### src/rtl/rambus_arbiter.sv
// rambus_arbiter: shares the single SRAM wishbone master port between the core
// data-memory port (16-bit) and the host wishbone slave port (32-bit).
// One transaction at a time: grant, bus cycle, wait for ack, return data, release.
// Round-robin between requesters when both ask in the same IDLE cycle.
// Optional feature macro: RAMBUS_TIMEOUT_EN -- aborts a bus cycle that has had no
// ack for TIMEOUT_CYCLES cycles, returns a DEAD pattern and sets a sticky o_err.
module rambus_arbiter #(
   parameter int ADDR_W         = 10,
   parameter int TIMEOUT_CYCLES = 255
) (
   input  logic              clk,
   input  logic              reset,
   // core data-memory port
   input  logic              core_req,
   input  logic              core_we,
   input  logic [ADDR_W-1:0] core_addr,
   input  logic [15:0]       core_wdata,
   output logic [15:0]       core_rdata,
   output logic              core_done,
   // host wishbone slave port
   input  logic              i_wb_cyc,
   input  logic              i_wb_stb,
   input  logic              i_wb_we,
   input  logic [31:0]       i_wb_addr,
   input  logic [31:0]       i_wb_data,
   output logic              o_wb_ack,
   output logic [31:0]       o_wb_data,
   // SRAM wishbone master port
   output logic              rambus_wb_clk_o,
   output logic              rambus_wb_rst_o,
   output logic              rambus_wb_cyc_o,
   output logic              rambus_wb_stb_o,
   output logic              rambus_wb_we_o,
   output logic [3:0]        rambus_wb_sel_o,
   output logic [ADDR_W-1:0] rambus_wb_addr_o,
   output logic [31:0]       rambus_wb_dat_o,
   input  logic              rambus_wb_ack_i,
   input  logic [31:0]       rambus_wb_dat_i,
   // status
   output logic              o_busy,
   output logic              o_err
);

   typedef enum logic [1:0] {S_IDLE, S_CORE_BUS, S_HOST_BUS, S_RELEASE} state_t;

   // The wait counter width is 8..16 bits, so the limit must fit in 16 bits.
   if (TIMEOUT_CYCLES < 1 || TIMEOUT_CYCLES > 65535) begin : g_bad_timeout
      $error("rambus_arbiter: TIMEOUT_CYCLES must be in 1..65535");
   end

   state_t            state_q, state_d;
   logic              last_host_q, last_host_d;   // 1 = host held the last grant
   logic [ADDR_W-1:0] addr_q, addr_d;
   logic              we_q, we_d;
   logic [31:0]       dat_q, dat_d;
   logic [3:0]        sel_q, sel_d;
   logic              core_done_q, core_done_d;
   logic [15:0]       core_rdata_q, core_rdata_d;
   logic              wb_ack_q, wb_ack_d;
   logic [31:0]       wb_data_q, wb_data_d;

   logic              host_req, grant_core, grant_host, in_bus, timeout;

   // Only the word-address bits of the host byte address reach the SRAM.
   logic              unused_wb_addr;
   assign unused_wb_addr = ^{i_wb_addr[31:ADDR_W+2], i_wb_addr[1:0]};

   assign host_req   = i_wb_cyc & i_wb_stb;
   // With both asking, the side that did not win last time gets the bus.
   assign grant_core = core_req & (~host_req | last_host_q);
   assign grant_host = host_req & (~core_req | ~last_host_q);
   assign in_bus     = (state_q == S_CORE_BUS) || (state_q == S_HOST_BUS);

`ifdef RAMBUS_TIMEOUT_EN
   localparam int CLOG_T = $clog2(TIMEOUT_CYCLES + 1);
   localparam int CNT_W  = (CLOG_T < 8) ? 8 : ((CLOG_T > 16) ? 16 : CLOG_T);

   logic [CNT_W-1:0] wait_q;
   logic             err_q;

   // Last waiting cycle before the limit: the next edge terminates the cycle.
   assign timeout = in_bus && (wait_q == CNT_W'(TIMEOUT_CYCLES - 1));

   // Wait counter: held at zero outside the bus states, so each entry starts fresh.
   always_ff @(posedge clk) begin
      if (reset || !in_bus) wait_q <= '0;
      else                  wait_q <= wait_q + 1'b1;
   end

   // Sticky error: set when a bus cycle is terminated by the timeout.
   always_ff @(posedge clk) begin
      if (reset)
         err_q <= 1'b0;
      else if (timeout && !rambus_wb_ack_i &&
               !(state_q == S_HOST_BUS && !i_wb_cyc))
         err_q <= 1'b1;
   end

   assign o_err = err_q;
`else
   assign timeout = 1'b0;
   assign o_err   = 1'b0;
`endif

   // Next-state, latching and response logic.
   always_comb begin
      state_d      = state_q;
      last_host_d  = last_host_q;
      addr_d       = addr_q;
      we_d         = we_q;
      dat_d        = dat_q;
      sel_d        = sel_q;
      core_done_d  = 1'b0;
      core_rdata_d = core_rdata_q;
      wb_ack_d     = 1'b0;
      wb_data_d    = wb_data_q;
      case (state_q)
         S_IDLE: begin
            if (grant_core) begin
               addr_d      = core_addr;
               we_d        = core_we;
               dat_d       = {16'h0, core_wdata};
               sel_d       = 4'b0011;
               last_host_d = 1'b0;
               state_d     = S_CORE_BUS;
            end else if (grant_host) begin
               addr_d      = i_wb_addr[ADDR_W+1:2];
               we_d        = i_wb_we;
               dat_d       = i_wb_data;
               sel_d       = 4'b1111;
               last_host_d = 1'b1;
               state_d     = S_HOST_BUS;
            end
         end
         S_CORE_BUS: begin
            // The core keeps no say once granted: the cycle always completes.
            if (rambus_wb_ack_i) begin
               core_done_d  = 1'b1;
               core_rdata_d = rambus_wb_dat_i[15:0];
               state_d      = S_RELEASE;
            end else if (timeout) begin
               core_done_d  = 1'b1;
               core_rdata_d = 16'hDEAD;
               state_d      = S_RELEASE;
            end
         end
         S_HOST_BUS: begin
            // A host abort wins over an ack arriving on the same edge.
            if (!i_wb_cyc) begin
               state_d = S_RELEASE;
            end else if (rambus_wb_ack_i) begin
               wb_ack_d  = 1'b1;
               wb_data_d = rambus_wb_dat_i;
               state_d   = S_RELEASE;
            end else if (timeout) begin
               wb_ack_d  = 1'b1;
               wb_data_d = 32'hDEADDEAD;
               state_d   = S_RELEASE;
            end
         end
         S_RELEASE: begin
            // One dead cycle so the host can drop stb before the next grant.
            state_d = S_IDLE;
         end
         default: state_d = S_IDLE;
      endcase
   end

   // State and latched transaction registers.
   always_ff @(posedge clk) begin
      if (reset) begin
         state_q      <= S_IDLE;
         last_host_q  <= 1'b1;
         addr_q       <= '0;
         we_q         <= 1'b0;
         dat_q        <= '0;
         sel_q        <= '0;
         core_done_q  <= 1'b0;
         core_rdata_q <= '0;
         wb_ack_q     <= 1'b0;
         wb_data_q    <= '0;
      end else begin
         state_q      <= state_d;
         last_host_q  <= last_host_d;
         addr_q       <= addr_d;
         we_q         <= we_d;
         dat_q        <= dat_d;
         sel_q        <= sel_d;
         core_done_q  <= core_done_d;
         core_rdata_q <= core_rdata_d;
         wb_ack_q     <= wb_ack_d;
         wb_data_q    <= wb_data_d;
      end
   end

   assign rambus_wb_clk_o  = clk;
   assign rambus_wb_rst_o  = reset;
   assign rambus_wb_cyc_o  = in_bus;
   assign rambus_wb_stb_o  = in_bus;
   assign rambus_wb_we_o   = in_bus & we_q;
   assign rambus_wb_sel_o  = sel_q;
   assign rambus_wb_addr_o = addr_q;
   assign rambus_wb_dat_o  = dat_q;
   assign core_done        = core_done_q;
   assign core_rdata       = core_rdata_q;
   assign o_wb_ack         = wb_ack_q;
   assign o_wb_data        = wb_data_q;
   assign o_busy           = (state_q != S_IDLE);

endmodule

### config.mk
export PLATFORM = asap7
export DESIGN_NAME = rambus_arbiter
export DESIGN_NICKNAME = d
export VERILOG_FILES = /design/src/rtl/rambus_arbiter.sv
export SDC_FILE = /design/constraint.sdc
export NUM_CORES = 1
export LEC_CHECK = 0
export BUFFER_PORTS_ARGS = -buffer_cell BUFx4_ASAP7_75t_R
export CAP_MARGIN = 10
export CORE_ASPECT_RATIO = 0.8
export CORE_UTILIZATION = 52
export CORNER = TC
export DETAILED_ROUTE_END_ITERATION = 12
export GPL_ROUTABILITY_DRIVEN = 0
export GPL_TIMING_DRIVEN = 0
export PLACE_DENSITY = 0.9
export SLEW_MARGIN = 15
export SYNTH_ARGS = -nofsm -noshare
export SYNTH_HDL_FRONTEND = slang
export SYNTH_SLANG_ARGS = --single-unit
### constraint.sdc
# times in ps, capacitances in fF
create_clock -name clk -period 650 [get_ports clk]
set_clock_uncertainty 20 [all_clocks]
set_input_delay 97.5 -clock clk [delete_from_list [all_inputs] [get_ports clk]]
set_output_delay 97.5 -clock clk [all_outputs]
set_load 10 [all_outputs]
Yosys cells after proc, flatten, opt, wreduce, memory -nomap -nowiden:

Index checks and enable logic that the tools add are counted.

* register bits after elaboration: 100
* bits of input ports: 130
* output and inout bits: 103
* logic and storage cells: 53

* eq/ne operators: 4
* multiplexer cells: 18
* bitwise logic cells: 12
* reductions and logical operators: 9

Operators by type and width (number)
* 2-to-1 mux 32 bit: 3
* 2-to-1 mux 10 bit: 2
* 2-to-1 mux 16 bit: 1
* 2-to-1 mux 2 bit: 4
* 2-to-1 mux 4 bit: 2
* one-hot mux 2 bit (4 select lines): 1
* NOT 1 bit: 6
* 2-to-1 mux 1 bit: 5
* AND 1 bit: 4
* == test 2 bit, second input constant: 2
* AND reduction 2 bit: 2
* nonzero test 2 bit: 2
* inequality test 3 bit, second input constant: 1
* AND reduction 3 bit: 1
* OR reduction 3 bit: 1
* == test 2 x 1 -> 1 bit, second input constant: 1
* zero test 2 bit: 1
* bitwise OR 1 bit: 2
* OR reduction 2 bit: 1
* logical OR 1 bit: 1

Depth between registers and ports, before layout:

Gate-level depths: netlist of the first run.

* word-level depth: 6
* gate-level depth with buffers: 6

==> summary.md, run 1 <==
| Metric | Value |
|---|---|
| Status | `completed` |
| Worst hold margin | `13.6 ps` |
| Worst EP required | `533 ps` |
| CTS resizes | `0` |
| Final #Nets | `between 800 and 900` |
| Setup WS pre-CTS | `roughly 160 ps` |
| Vias per inst | `roughly 6.5` |
| Post-Route WL | `roughly 1.5 mm` |
| CTS Hold Bufs | `0` |
| Number of global-route vias before repair | `~5.3k` |
| ANT cells | `0` |
| Syn Nets | `between 600 and 700` |
| Synth Register Bits | `98` |
| Vias | `roughly 5.4k` |
| Global-route wire length before repair | `2.49 mm` |
| Pins over their slew limit | `0` |
| CP max FO | `2` |
| Port Buffers | `roughly 210` |
| RSZ-0062 raised after global routing | `no` |
| Hold Path End | `rambus_wb_dat_o[28]$_SDFFE_PP0P_` |
| Router iterations before antenna repair | `2` |
| Initial core utilization | `a little over half` |
| Leak | `between 0.09 and 0.1 uW` |
| VDD IR max | `roughly 2000 uV` |
| CP startpoint kind | `clock port` |
| Post-CTS Setup Inserts | `0` |
| Die Span X | `around 14 um` |
| Die ar. | `174 um^2` |
| I/O Pins | `between 200 and 250` |
| Flop-to-flop setup slack | `~390 ps` |
| P per Cell Area | `roughly 5800 nW/um^2` |
| Crit path kind | `clk2out` |
| Setup TNS | `0 ps` |
| Core area | `approximately 120 um^2` |
| Synthesis warning total | `1` |
| Slew @ Worst Pin | `around 60 ps` |
| Number of cells on the worst hold path | `2` |
| MaxCap Viol Count | `0` |
| Antenna viol nets, final | `0` |
| Reg2reg end | `core_rdata[11]$_SDFFE_PP0P_` |
| Cell variety after synth | `21` |
| Global-route usage over all layers | `roughly 11%` |
| Post-route worst setup slack | `roughly 110 ps` |
| # rows | `36` |
| Hold Path Origin | `i_wb_data[28]` |
| Share of layout cells above drive strength 1 | `between 40 and 50%` |
| Reg2reg path depth | `5` |
| Crit. End Element | `output pin` |
| Grt ovf | `0` |
| Final hold vios | `0` |
| Crit path DAT | `approximately 430 ps` |
| Setup Viol. Count Final | `0` |
| Worst r2r src | `state_q[1]$_SDFFE_PP0P_` |
| Fillers | `566` |
| Worst slew margin | `81.4%` |
| Syn Area/Cell | `about 0.12 um^2` |
| Total Power | `529 uW` |
| Largest net degree at the start of global routing | `18` |
| Clock insertion delay at the later pin of the skew report | `approximately 90 ps` |
| Syn Std Cell Area | `64.9 um^2` |
| Clock Pin Slew Worst Setup and Hold Paths | `roughly 30 ps` |
| 1st-iter DRT viols | `a little over 100` |
| WL per Instance | `between 1.5 and 2 um` |
| Final core occ | `75.7%` |
| Seq/Total Area, Yosys | `44.0%` |
| Cells after synthesis | `approximately 530` |
| Die Height | `approximately 12 um` |
| Detailed-placement wirelength estimate | `1.26 mm` |
| Area growth from synthesis to layout | `40.7%` |
| DR DRC count | `0` |
| CTS tree | `done` |
| Hold Crit Class | `in2reg` |
==> worst max-delay path, cell delays in order <==
cell and delay [ps]:
BUFx4 22, BUFx4 25, BUFx2 18, BUFx4 35
==> cell usage in the layout (no fill, tap or decap), drive strengths merged, types with 2 or more instances in the layout <==
cell type and instances:
BUF 268, INV 158, DFFHQN 98, OA211 76
NAND2 36, AO21 29, AOI211 27, NOR2 18
OR2 16, AO32 16, OA21 7, AND2 5
CKINVDC 2
==> through the flow <==
stage,instances,cell area [um^2]
after global routing,833,91.4
after detailed placement,814,88.3
final,833,91.4
after CTS,833,91.4
after floorplan,533,64.9
after global placement,814,88.3
==> cell families (layout without fill, tap and decap cells) <==
group	count (synthesis)	count (layout)	synth area share (%)
AND/OR/NAND/NOR	78	78	10.7
buffers and inverters	200	428	16.2
flip-flops	98	98	44.0
XOR/XNOR	1	1	0.247
other	1	1	0.0674
AO/OA/AOI/OAI	155	155	28.8
==> cell usage after synthesis (all sizes together) <==
library cell  instances  area, um^2
INV                 156        6.84
DFFHQN               98        28.6
OA211                76        8.86
BUF                  44        3.66
NAND2                36        3.15
AO21                 29        2.54
AOI211               27        4.72
NOR2                 18        1.57
AO32                 16        1.87
OR2                  16        1.40
OA21                  7       0.714
AND2                  5       0.437
NAND3                 1       0.160
OR3                   1       0.102
OR4                   1       0.102
TIELO                 1      0.0437
XOR2                  1       0.160
==> per-layer routing <==
metal | GRT usage, % | wire length [um] | part of all wire [%] | vias to the layer above
M3 | 19.5 | 656 | 43 | 410
M4 | 6.96 | 230 | 15 | 112
M7 | 0 | 0 | 0 | -
M2 | 23.3 | 558 | 36 | 2717
M6 | 0 | 0 | 0 | 0
M1 | - | - | - | 2140
M5 | 4.89 | 96 | 6.2 | 0
==> where the power goes <==
part / leakage [uW] / internal, uW / total [uW] / switching (uW)
sequential: 0.0218 / 200 / 210 / 9.28
clock: 0.00364 / 73.9 / 149 / 74.8
combinational: 0.0655 / 69.3 / 171 / 101
total: 0.0910 / 343 / 529 / 185
==> registers in the layout, summed over array words and instances, names as in the netlist, 2 cells and up <==
name and cells:
rambus_wb_dat_o 32, o_wb_data 32, rambus_wb_addr_o 10, state_q 2, rambus_wb_sel_o 2, core_rdata 16
==> area by class of cell <==
| cell class | count | area [um^2] | share of cell area, % |
|---|---|---|---|
| Buffer | 44 | 3.66 | 4.01 |
| Clock buffer | 16 | 2.27 | 2.49 |
| Clock inverter | 4 | 0.846 | 0.926 |
| Inverter | 156 | 6.84 | 7.48 |
| Multi-Input combinational cell | 234 | 25.8 | 28.2 |
| Sequential cell | 98 | 28.6 | 31.3 |
| Tap cell | 72 | 2.10 | 2.30 |
| Tie cell | 1 | 0.0437 | 0.0479 |
| Timing Repair Buffer | 208 | 21.2 | 23.2 |
==> how the worst max path moves through the flow <==
stage / cells past startpoint / slack [ps] / startpoint / end
finish: 4 / 106 / clk / rambus_wb_clk_o
floorplan: 1 / 175 / clk / rambus_wb_clk_o
CTS: 4 / 105 / clk / rambus_wb_clk_o
global placement: 2 / 158 / clk / rambus_wb_clk_o
detailed placement: 2 / 158 / clk / rambus_wb_clk_o
global route: 4 / 104 / clk / rambus_wb_clk_o
Power figures use the tool's default switching activity.
==> inputs of run 2 (changes only) <==
CORE_UTILIZATION = 44   (was 52)
PLACE_DENSITY = 0.81   (was 0.9)
clock period = 490 ps   (was 650 ps; I/O delays follow)
==> summary.md, run 2 (synthesis gave the netlist of run 1 again) <==
| Metric | Value |
|---|---|
| Global-route wire length before repair | `2.59 mm (was 2.49 mm)` |
| Area growth from synthesis to layout | `45.8% (was 40.7%)` |
| Cell area after layout | `94.7 um^2 (was 91.4 um^2)` |
| Core area | `142 um^2 (was 121 um^2)` |
| Detailed-placement wirelength estimate | `1.26 mm (about the same)` |
| I/O Pins | `233 (unchanged)` |
| Number of cells on the worst hold path | `3 (was 2)` |
| Leak | `0.0940 uW (was 0.0910 uW)` |
| Share of layout cells above drive strength 1 | `52.8% (was 49.8%)` |
| Antenna viol nets, final | `0 (unchanged)` |
| Multi-input logic area | `25.8 um^2 (unchanged)` |
| CTS tree | `done (unchanged)` |
| Hold Path Origin | `i_wb_data[29] (was i_wb_data[28])` |
| DR DRC count | `0 (unchanged)` |
| Post-placement cell area | `88.5 um^2 (was 88.3 um^2)` |
| Worst slew margin | `81.7% (was 81.4%)` |
| Flop-to-flop setup slack | `224 ps (was 385 ps)` |
| Initial core utilization | `45.7% (was 53.8%)` |
| Hold Crit Class | `in2reg (unchanged)` |
| Setup TNS | `0 ps (unchanged)` |
| Slew @ Worst Pin | `58.4 ps (was 59.5 ps)` |
| P per Cell Area | `7390 nW/um^2 (was 5790 nW/um^2)` |
| RSZ-0062 raised after global routing | `no (unchanged)` |
| CP startpoint kind | `clock port (unchanged)` |
| Vias | `5521 (was 5379)` |
| Final #Nets | `934 (was 886)` |
| MaxCap Viol Count | `0 (unchanged)` |
| Most frequent cells in the layout | `BUFx4, INVx1, DFFHQNx1, BUFx2, OA211x2 (was BUFx4, INVx1, DFFHQNx1, OA211x2, NAND2x1)` |
| Largest net degree at the start of global routing | `17 (was 18)` |
| Crit. End Element | `output pin (unchanged)` |
| VDD IR max | `2650 uV (was 2020 uV)` |
| Crit path kind | `clk2out (unchanged)` |
| Reg2reg path depth | `5 (unchanged)` |
| Pins over their slew limit | `0 (unchanged)` |
| Post-Route WL | `1.62 mm (was 1.54 mm)` |
| Final hold vios | `0 (unchanged)` |
| Die ar. | `200 um^2 (was 174 um^2)` |
| Slowest-stage cell, CP | `BUFx4 (unchanged)` |
| Hold Path End | `rambus_wb_dat_o[29]$_SDFFE_PP0P_ (was rambus_wb_dat_o[28]$_SDFFE_PP0P_)` |
| Most common cell after layout, fill and taps aside | `BUFx4 (unchanged)` |
| Router iterations before antenna repair | `3 (was 2)` |
| Status | `completed (unchanged)` |
| ANT cells | `0 (unchanged)` |
| Vias per inst | `6.22 (was 6.46)` |
| Die Height | `12.9 um (was 12.0 um)` |
| 1st-iter DRT viols | `138 (was 101)` |
| Fillers | `710 (was 566)` |
| Number of global-route vias before repair | `5451 (was 5303)` |
| Setup Viol. Count Final | `0 (unchanged)` |
| Port Buffers | `209 (unchanged)` |
| Crit path from | `clk (unchanged)` |
| Global-route usage over all layers | `9.94% (was 11.0%)` |
| Crit path DAT | `346 ps (was 427 ps)` |
| Grt ovf | `0 (unchanged)` |
| Clock Pin Slew Worst Setup and Hold Paths | `29 ps (was 30 ps)` |
| Worst EP required | `397 ps (was 533 ps)` |
| # rows | `39 (was 36)` |
| Critical path's largest stage delay | `34 ps (was 35 ps)` |
| Clock insertion delay at the later pin of the skew report | `88 ps (was 90 ps)` |
| Setup WS pre-CTS | `102 ps (was 158 ps)` |
| Worst path cell trace | `BUFx4 > BUFx4 > BUFx2 > BUFx4 (unchanged)` |
| WL per Instance | `1.83 um (was 1.85 um)` |
| Total Power | `699 uW (was 529 uW)` |
| CP max FO | `2 (unchanged)` |
| Final core occ | `66.6% (was 75.7%)` |
| Reg2reg end | `core_rdata[8]$_SDFFE_PP0P_ (was core_rdata[11]$_SDFFE_PP0P_)` |
| Seq. cell area | `28.6 um^2 (unchanged)` |
| Worst r2r src | `state_q[1]$_SDFFE_PP0P_ (unchanged)` |
| Post-route worst setup slack | `50.3 ps (was 106 ps)` |
| Die Span X | `15.6 um (was 14.5 um)` |
| Most frequent CP cell | `BUFx4 (unchanged)` |
-- run 2: cell types whose count changed in the layout (fill, tap and decap cells not counted), sizes merged --
cell,delta
CKINVDC,-1
BUF,+49
-- run 2: worst max-delay path by stage --
stage / to / slack [ps] / cells past startpoint
after floorplan: rambus_wb_clk_o / 119 / 1
after global placement: rambus_wb_clk_o / 102 / 2
after detailed placement: rambus_wb_clk_o / 102 / 2
after CTS: rambus_wb_clk_o / 50 / 4
after global routing: rambus_wb_clk_o / 49 / 4
final: rambus_wb_clk_o / 50 / 4
-- run 2: timing repair --
item,in CTS,in global routing
hold endpoints to repair,37,11
setup buffers,0,0
gates resized for setup,0,0
hold buffers,37,11
-- run 2: final cells by class --
class                   count  area share [%]
clock inverters             3           0.524
multi-input cells         234            27.2
clock buffers              17            2.37
tie cells                   1          0.0462
well taps                  78            2.40
plain buffers              44            3.87
flip-flops and latches     98            30.2
repair buffers            256            26.1
inverters                 156            7.22
-- run 2: layer usage --
metal / wire [um] / global-route usage (%) / vias up / share of wire [%]
M1: - / - / 2236 / -
M2: 607 / 22.0 / 2783 / 37
M3: 697 / 17.6 / 392 / 43
M4: 232 / 6.04 / 110 / 14
M5: 84 / 3.64 / 0 / 5.2
M6: 0 / 0 / 0 / 0
M7: 0 / 0 / - / 0
-- run 2: through the flow --
step,hold slack [ps],cells
floorplan,36.4,533
detailed placement,37.8,820
CTS,0.0874,876
global route,3.59,887
global placement,38.0,820
finish,8.02,887
-- run 2: power breakdown --
group | internal (uW) | switching, uW
sequential | 266 | 12.4
clock | 92.8 | 94.8
combinational | 96.7 | 136
-- run 2: critical path: cells and delay by family --
kind / cells / cell delay [ps]
buffers and inverters: 4 / 100
==> inputs of run 3 (changes only) <==
RECOVER_POWER = 100   (was default)
==> summary.md, run 3 (synthesis gave the netlist of run 1 again) <==
| Metric | Value |
|---|---|
| Port Buffers | `209 (unchanged)` |
| Vias per inst | `6.23 (was 6.22)` |
| I/O Pins | `233 (unchanged)` |
| Initial core utilization | `45.7% (unchanged)` |
| Die Span X | `15.6 um (unchanged)` |
| Most frequent cells in the layout | `BUFx2, INVx1, BUFx4, DFFHQNx1, OA211x2 (was BUFx4, INVx1, DFFHQNx1, BUFx2, OA211x2)` |
| Non-filler cells, final | `887 (unchanged)` |
| Router iterations before antenna repair | `4 (was 3)` |
| Die ar. | `200 um^2 (unchanged)` |
| Global-route usage over all layers | `9.94% (unchanged)` |
| RSZ-0062 raised after global routing | `no (unchanged)` |
| Status | `completed (unchanged)` |
| Cell area after layout | `91.3 um^2 (was 94.7 um^2)` |
| Grt ovf | `0 (unchanged)` |
| Pins over their slew limit | `0 (unchanged)` |
| Largest net degree at the start of global routing | `17 (unchanged)` |
| P per Cell Area | `7480 nW/um^2 (was 7390 nW/um^2)` |
| M3 wire length | `701 um (was 697 um)` |
| DR DRC count | `0 (unchanged)` |
| WL per Instance | `1.83 um (about the same)` |
| Antenna viol nets, final | `0 (unchanged)` |
| Crit path DAT | `346 ps (about the same)` |
| Cell count after placement | `820 (unchanged)` |
| Final core occ | `64.2% (was 66.6%)` |
| Number of global-route vias before repair | `5451 (unchanged)` |
| # rows | `39 (unchanged)` |
| Total Power | `683 uW (was 699 uW)` |
| Area growth from synthesis to layout | `40.6% (was 45.8%)` |
| Leak | `0.0844 uW (was 0.0940 uW)` |
| Worst slew margin | `80.9% (was 81.7%)` |
| Post-placement cell area | `88.5 um^2 (unchanged)` |
| Routed M4 length | `224 um (was 232 um)` |
| Top Layer Used | `M5 (unchanged)` |
| Most common cell after layout, fill and taps aside | `BUFx2 (was BUFx4)` |
| Detailed-placement wirelength estimate | `1.26 mm (unchanged)` |
| CTS tree | `done (unchanged)` |
| Setup TNS | `0 ps (unchanged)` |
| CP startpoint kind | `clock port (unchanged)` |
| Core area | `142 um^2 (unchanged)` |
| CP max FO | `2 (unchanged)` |
| Die Height | `12.9 um (unchanged)` |
| Clock Pin Slew Worst Setup and Hold Paths | `29 ps (about the same)` |
| M2 WL | `616 um (was 607 um)` |
| Final #Nets | `934 (unchanged)` |
| VDD IR max | `2510 uV (was 2650 uV)` |
| MaxCap Viol Count | `0 (unchanged)` |
| Share of layout cells above drive strength 1 | `52.5% (was 52.8%)` |
| CTS resizes | `0 (unchanged)` |
| Setup Viol. Count Final | `0 (unchanged)` |
| Slew @ Worst Pin | `61.1 ps (was 58.4 ps)` |
| Vias | `5528 (was 5521)` |
| 1st-iter DRT viols | `121 (was 138)` |
| Final hold vios | `0 (unchanged)` |
| Worst EP required | `397 ps (about the same)` |
| Seq. cell area | `28.6 um^2 (unchanged)` |
| Post-Route WL | `1.63 mm (was 1.62 mm)` |
| Crit path kind | `clk2out (unchanged)` |
| Hold Crit Class | `in2reg (unchanged)` |
| ANT cells | `0 (unchanged)` |
| Crit. End Element | `output pin (unchanged)` |
| Global-route wire length before repair | `2.59 mm (unchanged)` |
| Multi-input logic area | `25.8 um^2 (about the same)` |
| Clock insertion delay at the later pin of the skew report | `88 ps (about the same)` |
| Fillers | `781 (was 710)` |
-- run 3: changes by cell type in the layout (fill, tap and decap cells not counted) --
cell and delta:
INVx2 -1, OR3x2 -1, INVx1 +1, BUFx3 -1
BUFx4f -2, BUFx4 -102, BUFx2 +109, BUFx6f -4
OR3x1 +1
-- run 3: final timing paths --
| path | startpoint | end | slack (ps) | depth (start not counted) |
|---|---|---|---|---|
| setup reg to reg | state_q[0]$_SDFFE_PP0P_ | o_wb_data[7]$_SDFFE_PP0P_ | 199 | 6 |
| setup / recovery | clk | rambus_wb_clk_o | 51 | 4 |
| hold reg to reg | rambus_wb_dat_o[2]$_SDFFE_PP0P_ | rambus_wb_dat_o[2]$_SDFFE_PP0P_ | 38 | 1 |
| hold / removal | i_wb_data[29] | rambus_wb_dat_o[29]$_SDFFE_PP0P_ | 8 | 3 |
-- run 3: cell type report --
cell class	count	area share [%]
clock buffers	17	2.43
flip-flops and latches	98	31.3
clock inverters	3	0.543
tie cells	1	0.0479
inverters	156	7.48
plain buffers	44	3.58
repair buffers	256	23.9
multi-input cells	234	28.2
well taps	78	2.49
-- run 3: what timing repair did --
| item | 4_1_cts | 5_1_grt |
|---|---|---|
| endpoints found under the setup margin | 0 | 0 |
| setup buffers | 0 | 0 |
| hold endpoints to repair | 37 | 11 |
| hold buffers | 37 | 11 |
-- run 3: where the power goes --
part / leakage (uW) / internal [uW] / switching (uW)
registers: 0.0218 / 266 / 12.4
logic: 0.0593 / 82.5 / 136
clock network: 0.00331 / 91.2 / 94.3
-- run 3: worst max-delay path, cell delays in order --
cell and delay [ps]:
BUFx4 22, BUFx4 25, BUFx2 18, BUFx2 34
-- run 3: metrics by stage --
stage / hold WS, ps / setup WS [ps]
2_1_floorplan: 36.4 / 119
3_3_place_gp: 38.0 / 102
3_5_place_dp: 37.8 / 102
4_1_cts: 0.0874 / 49.8
5_1_grt: 3.59 / 48.8
6_report: 8.18 / 50.7
-- run 3: metal layers --
layer / vias up / GRT usage, %
M1: 2236 / -
M2: 2787 / 22.0
M3: 395 / 17.6
M4: 110 / 6.04
M5: 0 / 3.64
M6: 0 / 0
M7: - / 0
